--- src/rtl/vga_pkg.sv ---
// Shared types and helpers for the VGA timing generators.
//   line_cfg_t : per-line segment lengths (visible, front, sync, back) + sync polarity
//   seg_e      : line segments, with LINE_END as the "no further segment" marker
//   next_seg   : next non-zero segment after the current one
//   seg_len    : length field of a given segment
//   cfg_valid  : config is usable (visible != 0 and total length >= 2)
package vga_pkg;

   localparam int LINE_CNT_W = 12;

   typedef struct packed {
      logic [LINE_CNT_W-1:0] visible;
      logic [LINE_CNT_W-1:0] front;
      logic [LINE_CNT_W-1:0] sync;
      logic [LINE_CNT_W-1:0] back;
      logic                  sync_pol;
   } line_cfg_t;

   typedef enum logic [2:0] {
      IDLE     = 3'd0,
      ACT      = 3'd1,
      FRP      = 3'd2,
      SYN      = 3'd3,
      BCP      = 3'd4,
      LINE_END = 3'd5
   } seg_e;

   // Segments are visited in enum order; any zero-length segment is skipped,
   // so the search starts at the segment right after cur.
   function automatic seg_e next_seg(seg_e cur, line_cfg_t c);
      seg_e nxt;
      nxt = LINE_END;
      if (cur == IDLE && c.visible != '0)
         nxt = ACT;
      else if (cur inside {IDLE, ACT} && c.front != '0)
         nxt = FRP;
      else if (cur inside {IDLE, ACT, FRP} && c.sync != '0)
         nxt = SYN;
      else if (cur inside {IDLE, ACT, FRP, SYN} && c.back != '0)
         nxt = BCP;
      return nxt;
   endfunction

   function automatic logic [LINE_CNT_W-1:0] seg_len(seg_e s, line_cfg_t c);
      logic [LINE_CNT_W-1:0] len;
      case (s)
         ACT:     len = c.visible;
         FRP:     len = c.front;
         SYN:     len = c.sync;
         BCP:     len = c.back;
         default: len = '0;
      endcase
      return len;
   endfunction

   // Two extra bits so four full-scale fields cannot wrap the sum.
   function automatic logic cfg_valid(line_cfg_t c);
      logic [LINE_CNT_W+1:0] total;
      total = {2'b00, c.visible} + {2'b00, c.front} + {2'b00, c.sync} + {2'b00, c.back};
      return (c.visible != '0) && (total >= (LINE_CNT_W+2)'(2));
   endfunction

endpackage

--- src/rtl/vga_line_gen.sv ---
// Line timing generator: steps ACT -> FRP -> SYN -> BCP once per inc_i strobe.
// Ports:
//   clk_i, rst_i (sync, active-high), inc_i (advance strobe), en_i (run request)
//   cfg_i      : line_cfg_t, shadowed at every line start
//   de_o       : visible area
//   hs_o       : sync with polarity applied
//   pos_o      : index within the visible area, 0 outside it
//   sol_o      : first visible strobe period
//   eol_o      : last strobe period of the line
//   nol_o      : eol_o & inc_i, the line ends on this clock
//   busy_o     : not idle
//   cfg_err_o  : last loaded config was unusable (sticky)
//
// state    | meaning
// ---------+-----------------------------------------------
// IDLE     | stopped; waits for en_i on a strobe
// ACT      | visible pixels, pos_q counts up
// FRP      | front porch
// SYN      | sync pulse
// BCP      | back porch
module vga_line_gen
   import vga_pkg::*;
#(
   parameter int CNT_W           = LINE_CNT_W,
   parameter bit LAST_SEG_IS_EOL = 1'b1
) (
   input  logic             clk_i,
   input  logic             rst_i,
   input  logic             inc_i,
   input  logic             en_i,
   input  line_cfg_t        cfg_i,
   output logic             de_o,
   output logic             hs_o,
   output logic [CNT_W-1:0] pos_o,
   output logic             sol_o,
   output logic             eol_o,
   output logic             nol_o,
   output logic             busy_o,
   output logic             cfg_err_o
);

   seg_e             state_q, state_d;
   logic [CNT_W-1:0] cnt_q, cnt_d;
   logic [CNT_W-1:0] pos_q, pos_d;
   line_cfg_t        cfg_q, cfg_d;
   logic             cfg_err_q, cfg_err_d;

   seg_e nxt_seg;
   logic seg_done;
   logic line_done;
   logic line_load;

   assign nxt_seg   = next_seg(state_q, cfg_q);
   assign seg_done  = (state_q != IDLE) && (cnt_q == '0);
   assign line_done = seg_done && (nxt_seg == LINE_END);
   // A new line is set up either from IDLE on a run request or at the end of
   // the current line; both paths reload the shadow config.
   assign line_load = (state_q == IDLE) ? en_i : line_done;

   always_comb begin
      state_d   = state_q;
      cnt_d     = cnt_q;
      pos_d     = pos_q;
      cfg_d     = cfg_q;
      cfg_err_d = cfg_err_q;

      if (inc_i) begin
         if (line_load) begin
            cfg_d   = cfg_i;
            pos_d   = '0;
            cnt_d   = '0;
            state_d = IDLE;
            if (en_i) begin
               if (cfg_valid(cfg_i)) begin
                  state_d   = ACT;
                  cnt_d     = CNT_W'(cfg_i.visible - LINE_CNT_W'(1));
                  cfg_err_d = 1'b0;
               end else begin
                  cfg_err_d = 1'b1;
               end
            end
         end else if (state_q != IDLE) begin
            if (seg_done) begin
               state_d = nxt_seg;
               cnt_d   = CNT_W'(seg_len(nxt_seg, cfg_q) - LINE_CNT_W'(1));
               pos_d   = '0;
            end else begin
               cnt_d = cnt_q - CNT_W'(1);
               if (state_q == ACT)
                  pos_d = pos_q + CNT_W'(1);
            end
         end
      end
   end

   always_ff @(posedge clk_i) begin
      if (rst_i) begin
         state_q   <= IDLE;
         cnt_q     <= '0;
         pos_q     <= '0;
         cfg_q     <= cfg_i;
         cfg_err_q <= 1'b0;
      end else begin
         state_q   <= state_d;
         cnt_q     <= cnt_d;
         pos_q     <= pos_d;
         cfg_q     <= cfg_d;
         cfg_err_q <= cfg_err_d;
      end
   end

   assign de_o      = (state_q == ACT);
   assign hs_o      = (state_q == SYN) ? cfg_q.sync_pol : ~cfg_q.sync_pol;
   assign pos_o     = pos_q;
   assign sol_o     = (state_q == ACT) && (pos_q == '0);
   // Only the "last non-zero segment" flavour exists; the parameter is kept so
   // horizontal and vertical instances share a parameter list.
   assign eol_o     = line_done && LAST_SEG_IS_EOL;
   assign nol_o     = eol_o && inc_i;
   assign busy_o    = (state_q != IDLE);
   assign cfg_err_o = cfg_err_q;

endmodule

--- config.mk ---
export PLATFORM = asap7
export DESIGN_NAME = vga_line_gen
export DESIGN_NICKNAME = d
export VERILOG_FILES = /design/src/rtl/vga_pkg.sv /design/src/rtl/vga_line_gen.sv
export SDC_FILE = /design/constraint.sdc
export NUM_CORES = 1
export LEC_CHECK = 0
export BUFFER_PORTS_ARGS = -buffer_cell BUFx2_ASAP7_75t_R
export CAP_MARGIN = 40
export CORE_ASPECT_RATIO = 0.5
export CORE_MARGIN = 1
export CORE_UTILIZATION = 31
export CORNER = BC
export CTS_BUF_LIST = BUFx4_ASAP7_75t_R BUFx8_ASAP7_75t_R
export DETAILED_ROUTE_END_ITERATION = 7
export PLACE_DENSITY = 0.6
export SLEW_MARGIN = 0
export SYNTH_ARGS = -nofsm -noshare
export SYNTH_HDL_FRONTEND = slang
export SYNTH_SLANG_ARGS = --single-unit
--- constraint.sdc ---
# times in ps, capacitances in fF
create_clock -name clk_i -period 1250 [get_ports clk_i]
set_input_delay 187.5 -clock clk_i [delete_from_list [all_inputs] [get_ports clk_i]]
set_output_delay 187.5 -clock clk_i [all_outputs]
set_load 2 [all_outputs]
==> flow_metrics.env, run 1 <==
export IMPL_status="finished, final reports clean"
export IMPL_grt_pass1_vias=5551
export IMPL_die_width_um=24.8
export IMPL_synth_comb_area_leader="simple AND/OR/NAND/NOR gates"
export IMPL_die_h_um=13.4
export IMPL_cts_buffers=9
export IMPL_crit_buf_inv=2
export IMPL_synth_fa_ha_area_share_pct=6.55
export IMPL_initialDrtViolationCount=167
export IMPL_path_clk_slew_ps=13
export IMPL_ir_worst_vdd_mv=1.22
export IMPL_wl_mm=1.85
export IMPL_route_detailed_drc=0
export IMPL_cp_max_fo=12
export IMPL_synth_compound_area_share_pct=22.6
export IMPL_netlist_top_cells_area="DFFHQNx1 (28%), NOR2x1 (8.3%), AO21x1 (8.1%)"
export IMPL_hold_path_class="register to register"
export IMPL_hold_buffers=0
export IMPL_post_cts_resized=0
export IMPL_fin_tns_setup_ps=0
export IMPL_synth_area_per_cell_um2=0.122
export IMPL_h_tree_depth=3
export IMPL_tightest_slew_ps=120
export IMPL_slew_viol_final=0
export IMPL_end_kind="register"
export IMPL_syn_area_um2=80.8
export IMPL_async_reset_ff_share_pct=0
export IMPL_synth_area_leader_cell="DFFHQNx1"
export IMPL_clockBufferDepth=2
export IMPL_synth_common_cells="INVx1 (98), DFFHQNx1 (77), NOR2x1 (77)"
export IMPL_antenna_cells=0
export IMPL_timing_final_crit_share_pct=44.0
export IMPL_synth_seq_cells=77
export IMPL_cp_slowest_cell="FAx1"
export IMPL_cts_setup_buffers=0
export IMPL_p_leak_nw=54.7
export IMPL_rsz0062_at_grt="no"
export IMPL_clock_sinks=77
export IMPL_postRouteAntennaNets=0
export IMPL_finalSetupViolCount=0
export IMPL_num_vias=6021
export IMPL_worst_ep_arrival_time_ps=588
export IMPL_grt_ovfl_total=0
export IMPL_core_area_um2=252
export IMPL_place_gp_congestion=0.597
export IMPL_yosys_warnings=1
export IMPL_cts_tree="built"
export IMPL_start_util_pct=32.0
export IMPL_grt_max_degree=36
export IMPL_fmax_mhz=1820
export IMPL_die_area_um2=333
export IMPL_synth_fp_nets=740
export IMPL_min_period_ps=550
export IMPL_critPathKind="input port to register"
export IMPL_grt_usage_pct=6.85
export IMPL_layoutNonFillerInstCount=804
export IMPL_slew_headroom_pct=62.6
export IMPL_finalHoldViolations=0
export IMPL_clock_latency_ps=43
export IMPL_area_growth_pct=9.78
export IMPL_firstDrtPassIters=4
export IMPL_ys_types=46
export IMPL_nNetsFinal=794
export IMPL_max_cap_violations=0
export IMPL_crit_family="adder cells"
export IMPL_via_per_inst=7.49
export IMPL_critPathRequiredTime_ps=1288
export IMPL_rows=41
export IMPL_cp_cell_sequence="BUFx2, FAx1, INVx1, FAx1, XOR2x2, NOR2x1, AO221x1, OR5x1, OR3x1, OR5x1, OA21x2, AO221x1, OA211x2"
export IMPL_crit_path_start_kind="input port"
export IMPL_synthSimpleGateAreaFrac_pct=27.9
export IMPL_root_buffer="BUFx8"
export IMPL_ys_flop_type="DFFHQNx1"
export IMPL_syn_inst=663
export IMPL_synth_top_area_share_pct=27.8
export IMPL_synth_yosys_seq_area_share_pct=27.8
export IMPL_power_density_nw_per_um2=3890
export IMPL_place_hpwl_mm=1.52
export IMPL_synth_most_common_cell="INVx1"
export IMPL_drive_gt1_share_pct=28.7
export IMPL_synth_xor_area_share_pct=6.37
export IMPL_fillerInstances=1177
export IMPL_pin_count=72
export IMPL_portBuffers=71
export IMPL_max_stage_delay_ps=90
export IMPL_grt_pass1_wl_mm=2.87
export IMPL_placed_cells=788
export IMPL_skew_ps=3.61
export IMPL_detail_route_wl_per_cell_um=2.30
metrics by stage:
step	setup WS [ps]	total power, mW	utilization, %	hold slack (ps)	cell area (um2)
global placement	656	0.267	34.0	41.4	85.8
CTS	704	0.345	35.2	41.7	88.7
detailed placement	654	0.268	34.2	41.5	86.2
floorplan	685	0.250	-	39.4	80.8
finish	700	0.345	35.2	41.7	88.7
global route	688	0.356	35.2	43.5	88.7
metal layers:
metal | up-vias | part of all wire [%] | routed length, um | GRT usage, %
M6 | 0 | 0 | 0 | 0
M5 | 0 | 4.5 | 83 | 2.37
M7 | - | 0 | 0 | 0
M4 | 74 | 7.3 | 136 | 1.70
M2 | 3265 | 42 | 784 | 16.4
M1 | 2344 | - | - | -
M3 | 338 | 46 | 848 | 13.0
path summary, 6_finish.rpt:
| check | start | endpoint | slack, ps | depth (start not counted) |
|---|---|---|---|---|
| max | cfg_i[10] | cnt_q[5]$_SDFFE_PP0P_ | 700 | 13 |
| min | pos_o[6]$_SDFFE_PP0P_ | pos_o[6]$_SDFFE_PP0P_ | 42 | 1 |
| max reg2reg | state_q[2]$_SDFFE_PP0P_ | cfg_q[35]$_DFFE_PP_ | 782 | 11 |
| min reg2reg | pos_o[6]$_SDFFE_PP0P_ | pos_o[6]$_SDFFE_PP0P_ | 42 | 1 |
placed cells by master, fill, tap and decap left out, types with 2 or more instances in the layout:
| cell | n |
|---|---|
| INVx1 | 98 |
| NOR2x1 | 77 |
| DFFHQNx1 | 77 |
| AO21x1 | 74 |
| BUFx2 | 71 |
| AND3x1 | 28 |
| AND4x1 | 26 |
| XNOR2x2 | 26 |
| FAx1 | 24 |
| NAND2x1 | 19 |
| AND2x2 | 19 |
| OA21x2 | 18 |
| AO221x1 | 17 |
| OR3x1 | 16 |
| OR2x2 | 13 |
| OR4x1 | 12 |
| OA211x2 | 12 |
| OAI21x1 | 11 |
| AND5x1 | 10 |
| BUFx8 | 10 |
| OR5x1 | 9 |
| OA31x2 | 6 |
| XOR2x2 | 5 |
| AO31x2 | 4 |
| NAND3x1 | 3 |
| MAJx2 | 3 |
| AOI21x1 | 3 |
| INVx5 | 2 |
| AND2x4 | 2 |
| OA22x2 | 2 |
| AO22x1 | 2 |
| AOI221x1 | 2 |
| NOR3x1 | 2 |
| AO32x1 | 2 |
| INVx3 | 2 |
| INVx4 | 2 |
power by group:
group	total, mW	switching, mW	internal (mW)
Clock	0.0785	0.0390	0.0395
Combinational	0.149	0.0750	0.0744
Sequential	0.117	0.0106	0.106
Total	0.345	0.125	0.220
sequential cells by signal, indices dropped and copies added (netlist names):
signal	cells
cfg_err_o	1
cfg_q	49
state_q	3
cnt_q	12
pos_o	12
worst register-to-register path, stage by stage, from the launching register on:
cell,delay [ps]
DFFHQNx1,71
AND3x4,50
INVx5,11
AO31x2,53
AND2x2,32
AND4x1,34
OR2x2,26
AO21x2,50
BUFx3,66
BUFx16f,30
NOR2x1,23
AO21x1,17
layout make-up:
type,count,area (um2),area share [%]
clock buffers,10,1.75,1.97
clock inverters,6,0.773,0.871
inverters,100,4.45,5.01
multi-input cells,456,51.3,57.8
flip-flops and latches,77,22.5,25.3
well taps,82,2.39,2.70
repair buffers,73,5.58,6.30
cells by family (layout without fill, tap and decap cells):
| group | count (synthesis) | after routing |
|---|---|---|
| flops | 77 | 77 |
| fa+ha+maj | 27 | 27 |
| xor+xnor | 32 | 32 |
| compound gates | 159 | 159 |
| simple gates | 238 | 238 |
| buf+inv | 130 | 189 |
No activity file was read; power rests on OpenSTA's default activity.
==> run 2: changes to the inputs <==
- PLACE_DENSITY: 0.6 -> 0.61
- clock period: 1250 -> 500 ps (I/O delays scaled with it)
==> flow_metrics.env, run 2 (same netlist as run 1, synthesis figures left out) <==
export IMPL_status="finished, final reports clean"
export IMPL_clock_latency_ps=43
export IMPL_die_area_um2=333
export IMPL_grt_pass1_vias=5599
export IMPL_die_h_um=13.4
export IMPL_gr_usage_m2_pct=15.8
export IMPL_largest_reg_flops=49
export IMPL_wl_mm=1.88
export IMPL_min_period_ps=441
export IMPL_slew_viol_final=0
export IMPL_grt_ovfl_total=0
export IMPL_h_tree_depth=3
export IMPL_place_hpwl_mm=1.53
export IMPL_cp_max_fo=12
export IMPL_cts_tree="built"
export IMPL_nNetsFinal=798
export IMPL_antenna_cells=0
export IMPL_dr_wl_m3_um=893
export IMPL_grt_usage_pct=6.88
export IMPL_core_area_um2=252
export IMPL_slew_headroom_pct=61.2
export IMPL_regMostFlops="cfg_q"
export IMPL_fin_tns_setup_ps=0
export IMPL_firstDrtPassIters=4
export IMPL_end_kind="register"
export IMPL_rows=41
export IMPL_via_per_inst=7.55
export IMPL_timing_final_crit_share_pct=88.1
export IMPL_rsz0062_at_grt="no"
export IMPL_finalHoldViolations=0
export IMPL_fmax_mhz=2270
export IMPL_fin_util_pct=35.1
export IMPL_path_clk_slew_ps=13
export IMPL_detail_route_wl_per_cell_um=2.33
export IMPL_max_stage_delay_ps=71
export IMPL_max_cap_violations=0
export IMPL_clock_sinks=77
export IMPL_m3_usage_pct=13.7
export IMPL_cts_setup_buffers=0
export IMPL_portBuffers=71
export IMPL_cp_slowest_cell="FAx1"
export IMPL_p_leak_nw=54.7
export IMPL_final_cell_mix="INVx1 (98), NOR2x1 (77), DFFHQNx1 (77)"
export IMPL_place_gp_congestion=0.613
export IMPL_grt_use_m4_pct=1.61
export IMPL_tightest_slew_ps=124
export IMPL_wl_m4_um=122
export IMPL_pin_count=72
export IMPL_grt_max_degree=38
export IMPL_timing_final_ws_setup_ps=59.4
export IMPL_skew_ps=3.21
export IMPL_worst_ep_arrival_time_ps=479
export IMPL_final_common_cell="INVx1"
export IMPL_top_usage_layer="M2"
export IMPL_ir_worst_vdd_mv=2.67
export IMPL_route_detailed_drc=0
export IMPL_cpMostUsedCell="FAx1"
export IMPL_area_growth_pct=9.49
export IMPL_start_util_pct=32.0
export IMPL_m2Wirelength_um=769
export IMPL_critPathKind="input port to register"
export IMPL_root_buffer="BUFx8"
export IMPL_critPathRequiredTime_ps=538
export IMPL_grt_pass1_wl_mm=2.89
export IMPL_finalSetupViolCount=0
export IMPL_preCtsSetupSlack_ps=11.9
export IMPL_post_cts_resized=0
export IMPL_cts_buffers=9
export IMPL_postRouteAntennaNets=0
export IMPL_clockBufferDepth=2
export IMPL_initialDrtViolationCount=147
export IMPL_hold_ws_ps=41.6
export IMPL_drive_gt1_share_pct=28.9
export IMPL_cp_cell_sequence="BUFx2, FAx1, INVx1, FAx1, INVx1, FAx1, MAJx2, OA221x2, OR5x1, AND3x1, XNOR2x2, OR5x1, OA21x2, AO221x1, OA211x2"
export IMPL_hold_path_class="register to register"
export IMPL_die_width_um=24.8
export IMPL_hold_buffers=0
export IMPL_power_density_nw_per_um2=9620
export IMPL_crit_path_start_kind="input port"
export IMPL_num_vias=6083
run 2: cell types whose count changed in the layout (fill, tap and decap cells not counted), sizes merged:
cell	previous run	this run
BUF	83	87
CKINVDC	1	0
INV	105	104
run 2: metrics by stage:
step / cells / total power, mW / instance area, um2
after floorplan: 663 / 0.625 / 80.8
after global placement: 792 / 0.671 / 86.4
after detailed placement: 792 / 0.674 / 86.4
after CTS: 806 / 0.853 / 88.5
after global routing: 806 / 0.877 / 88.5
final: 806 / 0.851 / 88.5
run 2: layer usage:
metal	share of wire (%)	vias up
M1	-	2350
M2	41	3363
M3	48	290
M4	6.5	80
M5	4.8	0
M6	0	0
M7	0	-
run 2: layout make-up:
| class | instances | area [um2] |
|---|---|---|
| Timing Repair Buffer | 77 | 5.82 |
| Sequential cell | 77 | 22.5 |
| Clock buffer | 10 | 1.75 |
| Multi-Input combinational cell | 456 | 51.3 |
| Tap cell | 82 | 2.39 |
| Fill cell | 1206 | 164 |
| Inverter | 100 | 4.45 |
| Clock inverter | 4 | 0.306 |
run 2: worst paths after layout:
check / endpoint / depth (start not counted) / from / slack (ps)
worst max-delay path: cnt_q[4]$_SDFFE_PP0P_ / 15 / cfg_i[15] / 59
worst min-delay path: pos_o[6]$_SDFFE_PP0P_ / 1 / pos_o[6]$_SDFFE_PP0P_ / 42
worst max register to register: cnt_q[9]$_SDFFE_PP0P_ / 11 / state_q[2]$_SDFFE_PP0P_ / 108
worst min register to register: pos_o[6]$_SDFFE_PP0P_ / 1 / pos_o[6]$_SDFFE_PP0P_ / 42
run 2: power by group:
part / switching, mW / total, mW / internal (mW)
sequential: 0.0266 / 0.292 / 0.265
clock: 0.0881 / 0.182 / 0.0942
combinational: 0.189 / 0.377 / 0.187
total: 0.304 / 0.851 / 0.547
run 2: critical path, delay by kind of cell:
| family | cells | cell delay, ps |
|---|---|---|
| AOI/OAI and AO/OA | 4 | 106 |
| buffers and inverters | 3 | 48 |
| xor gates and xnor gates | 1 | 18 |
| adders and majority gates | 4 | 150 |
| and+or+nand+nor | 3 | 78 |
==> run 3: changes to the inputs <==
- GPL_TIMING_DRIVEN: default -> 0
- PLACE_DENSITY: 0.61 -> default
- RECOVER_POWER: default -> 25
==> flow_metrics.env, run 3 (same netlist as run 1, synthesis figures left out) <==
export IMPL_status="finished, final reports clean"
export IMPL_power_frac_seq_pct=33.3
export IMPL_largest_reg_flops=49
export IMPL_switchingPower_mw=0.321
export IMPL_critPathKind="input port to register"
export IMPL_fillerInstances=1240
export IMPL_antenna_cells=0
export IMPL_cts_setup_buffers=0
export IMPL_fin_util_pct=35.9
export IMPL_drive_gt1_share_pct=30.8
export IMPL_dr_wl_m3_um=935
export IMPL_finalSetupViolCount=0
export IMPL_firstDrtPassIters=4
export IMPL_slew_viol_final=0
export IMPL_final_common_cell="INVx1"
export IMPL_grt_ovfl_total=0
export IMPL_route_detailed_drc=0
export IMPL_grt_max_degree=16
export IMPL_worst_ep_arrival_time_ps=496
export IMPL_portBuffers=70
export IMPL_slew_headroom_pct=60.4
export IMPL_total_power_mw=0.871
export IMPL_place_gp_congestion=0.594
export IMPL_wl_m4_um=134
export IMPL_clkPwrFrac_pct=22.5
export IMPL_max_cap_violations=0
export IMPL_detail_route_wl_per_cell_um=2.39
export IMPL_initialDrtViolationCount=200
export IMPL_p_sw_share_pct=36.9
export IMPL_grt_pass1_vias=5685
export IMPL_worstHoldStart="pos_o[6]$_SDFFE_PP0P_"
export IMPL_skew_ps=3.60
export IMPL_rows=41
export IMPL_rsz0062_at_grt="no"
export IMPL_path_clk_slew_ps=14
export IMPL_register_area_um2=22.5
export IMPL_power_density_nw_per_um2=9610
export IMPL_grt_usage_pct=7.27
export IMPL_core_area_um2=252
export IMPL_multi_input_area_um2=51.1
export IMPL_nNetsFinal=821
export IMPL_hold_path_class="register to register"
export IMPL_critPathRequiredTime_ps=540
export IMPL_startpoint="cfg_i[15]"
export IMPL_finalHoldViolations=0
export IMPL_intPower_mw=0.550
export IMPL_cts_tree="built"
export IMPL_m2Wirelength_um=829
export IMPL_area_growth_pct=12.2
export IMPL_cp_max_fo=10
export IMPL_fin_tns_setup_ps=0
export IMPL_clock_latency_ps=44
export IMPL_pin_count=72
export IMPL_timing_final_crit_share_pct=91.3
export IMPL_clockBufferDepth=2
export IMPL_p_comb_share_pct=44.1
export IMPL_regMostFlops="cfg_q"
export IMPL_h_tree_depth=3
export IMPL_r2r_setup_slack_ps=110
export IMPL_ir_worst_vdd_mv=2.53
export IMPL_min_period_ps=457
export IMPL_cts_buffers=9
export IMPL_clock_sinks=77
export IMPL_final_cell_mix="INVx1 (99), BUFx2 (95), NOR2x1 (77), DFFHQNx1 (77), AO21x1 (75)"
export IMPL_crit_path_start_kind="input port"
export IMPL_wl_mm=1.98
export IMPL_start_util_pct=32.0
export IMPL_die_width_um=24.8
export IMPL_die_area_um2=333
export IMPL_reg2reg_from="state_q[1]$_SDFFE_PP0P_"
export IMPL_hold_buffers=0
export IMPL_fmax_mhz=2190
export IMPL_post_cts_resized=0
export IMPL_p_leak_nw=56.0
export IMPL_num_vias=6249
export IMPL_place_hpwl_mm=1.64
export IMPL_via_per_inst=7.52
export IMPL_end_kind="register"
export IMPL_die_h_um=13.4
export IMPL_postRouteAntennaNets=0
export IMPL_root_buffer="BUFx8"
export IMPL_grt_pass1_wl_mm=3.02
export IMPL_tightest_slew_ps=127
run 3: per-stage QoR:
stage                     hold WS, ps  setup WS, ps  cells  instance area, um2
final                            41.8          43.4    831                90.6
after global routing             43.3          33.1    831                90.6
after CTS                        41.9          44.7    831                91.0
after detailed placement         41.8         -5.12    815                88.3
after global placement           41.3         -1.80    815                88.3
after floorplan                  39.4          47.1    663                80.8
run 3: final timing paths:
check / depth (start not counted) / to
min reg2reg: 1 / pos_o[6]$_SDFFE_PP0P_
max: 16 / cnt_q[0]$_SDFFE_PP0P_
max reg2reg: 12 / cnt_q[9]$_SDFFE_PP0P_
min: 1 / pos_o[6]$_SDFFE_PP0P_
run 3: area by class of cell:
type / count / share of cell area (%)
multi-input combinational: 456 / 56.4
sequential: 77 / 24.8
timing repair buffer: 70 / 5.63
inverter: 100 / 4.84
buffer: 30 / 2.75
tap: 82 / 2.64
clock buffer: 9 / 1.74
clock inverter: 7 / 1.25
run 3: power groups by stage:
stage          logic [mW]  clock network (mW)  registers (mW)
4_1_cts             0.386               0.197           0.291
2_1_floorplan       0.333                   0           0.292
3_3_place_gp        0.383                   0           0.297
5_1_grt             0.400               0.206           0.292
6_report            0.385               0.196           0.290
3_5_place_dp        0.385                   0           0.297
run 3: worst max-delay path: stages:
cell and delay (ps):
BUFx2 15, FAx1 29, INVx1 12, FAx1 68
INVx1 21, FAx1 24, MAJx2 29, OA221x2 28
OR5x1 27, OA21x2 14, OR3x1 21, OR5x1 36
OA21x2 22, BUFx2 23, AO221x1 24, OA211x2 25
run 3: routing by layer:
| metal | up-vias | share of wire, % | GRT usage (%) |
|---|---|---|---|
| M1 | 2399 | - | - |
| M2 | 3430 | 42 | 17.4 |
| M3 | 341 | 47 | 14.3 |
| M4 | 79 | 6.8 | 1.34 |
| M5 | 0 | 4.3 | 2.46 |
| M6 | 0 | 0 | 0 |
| M7 | - | 0 | 0 |
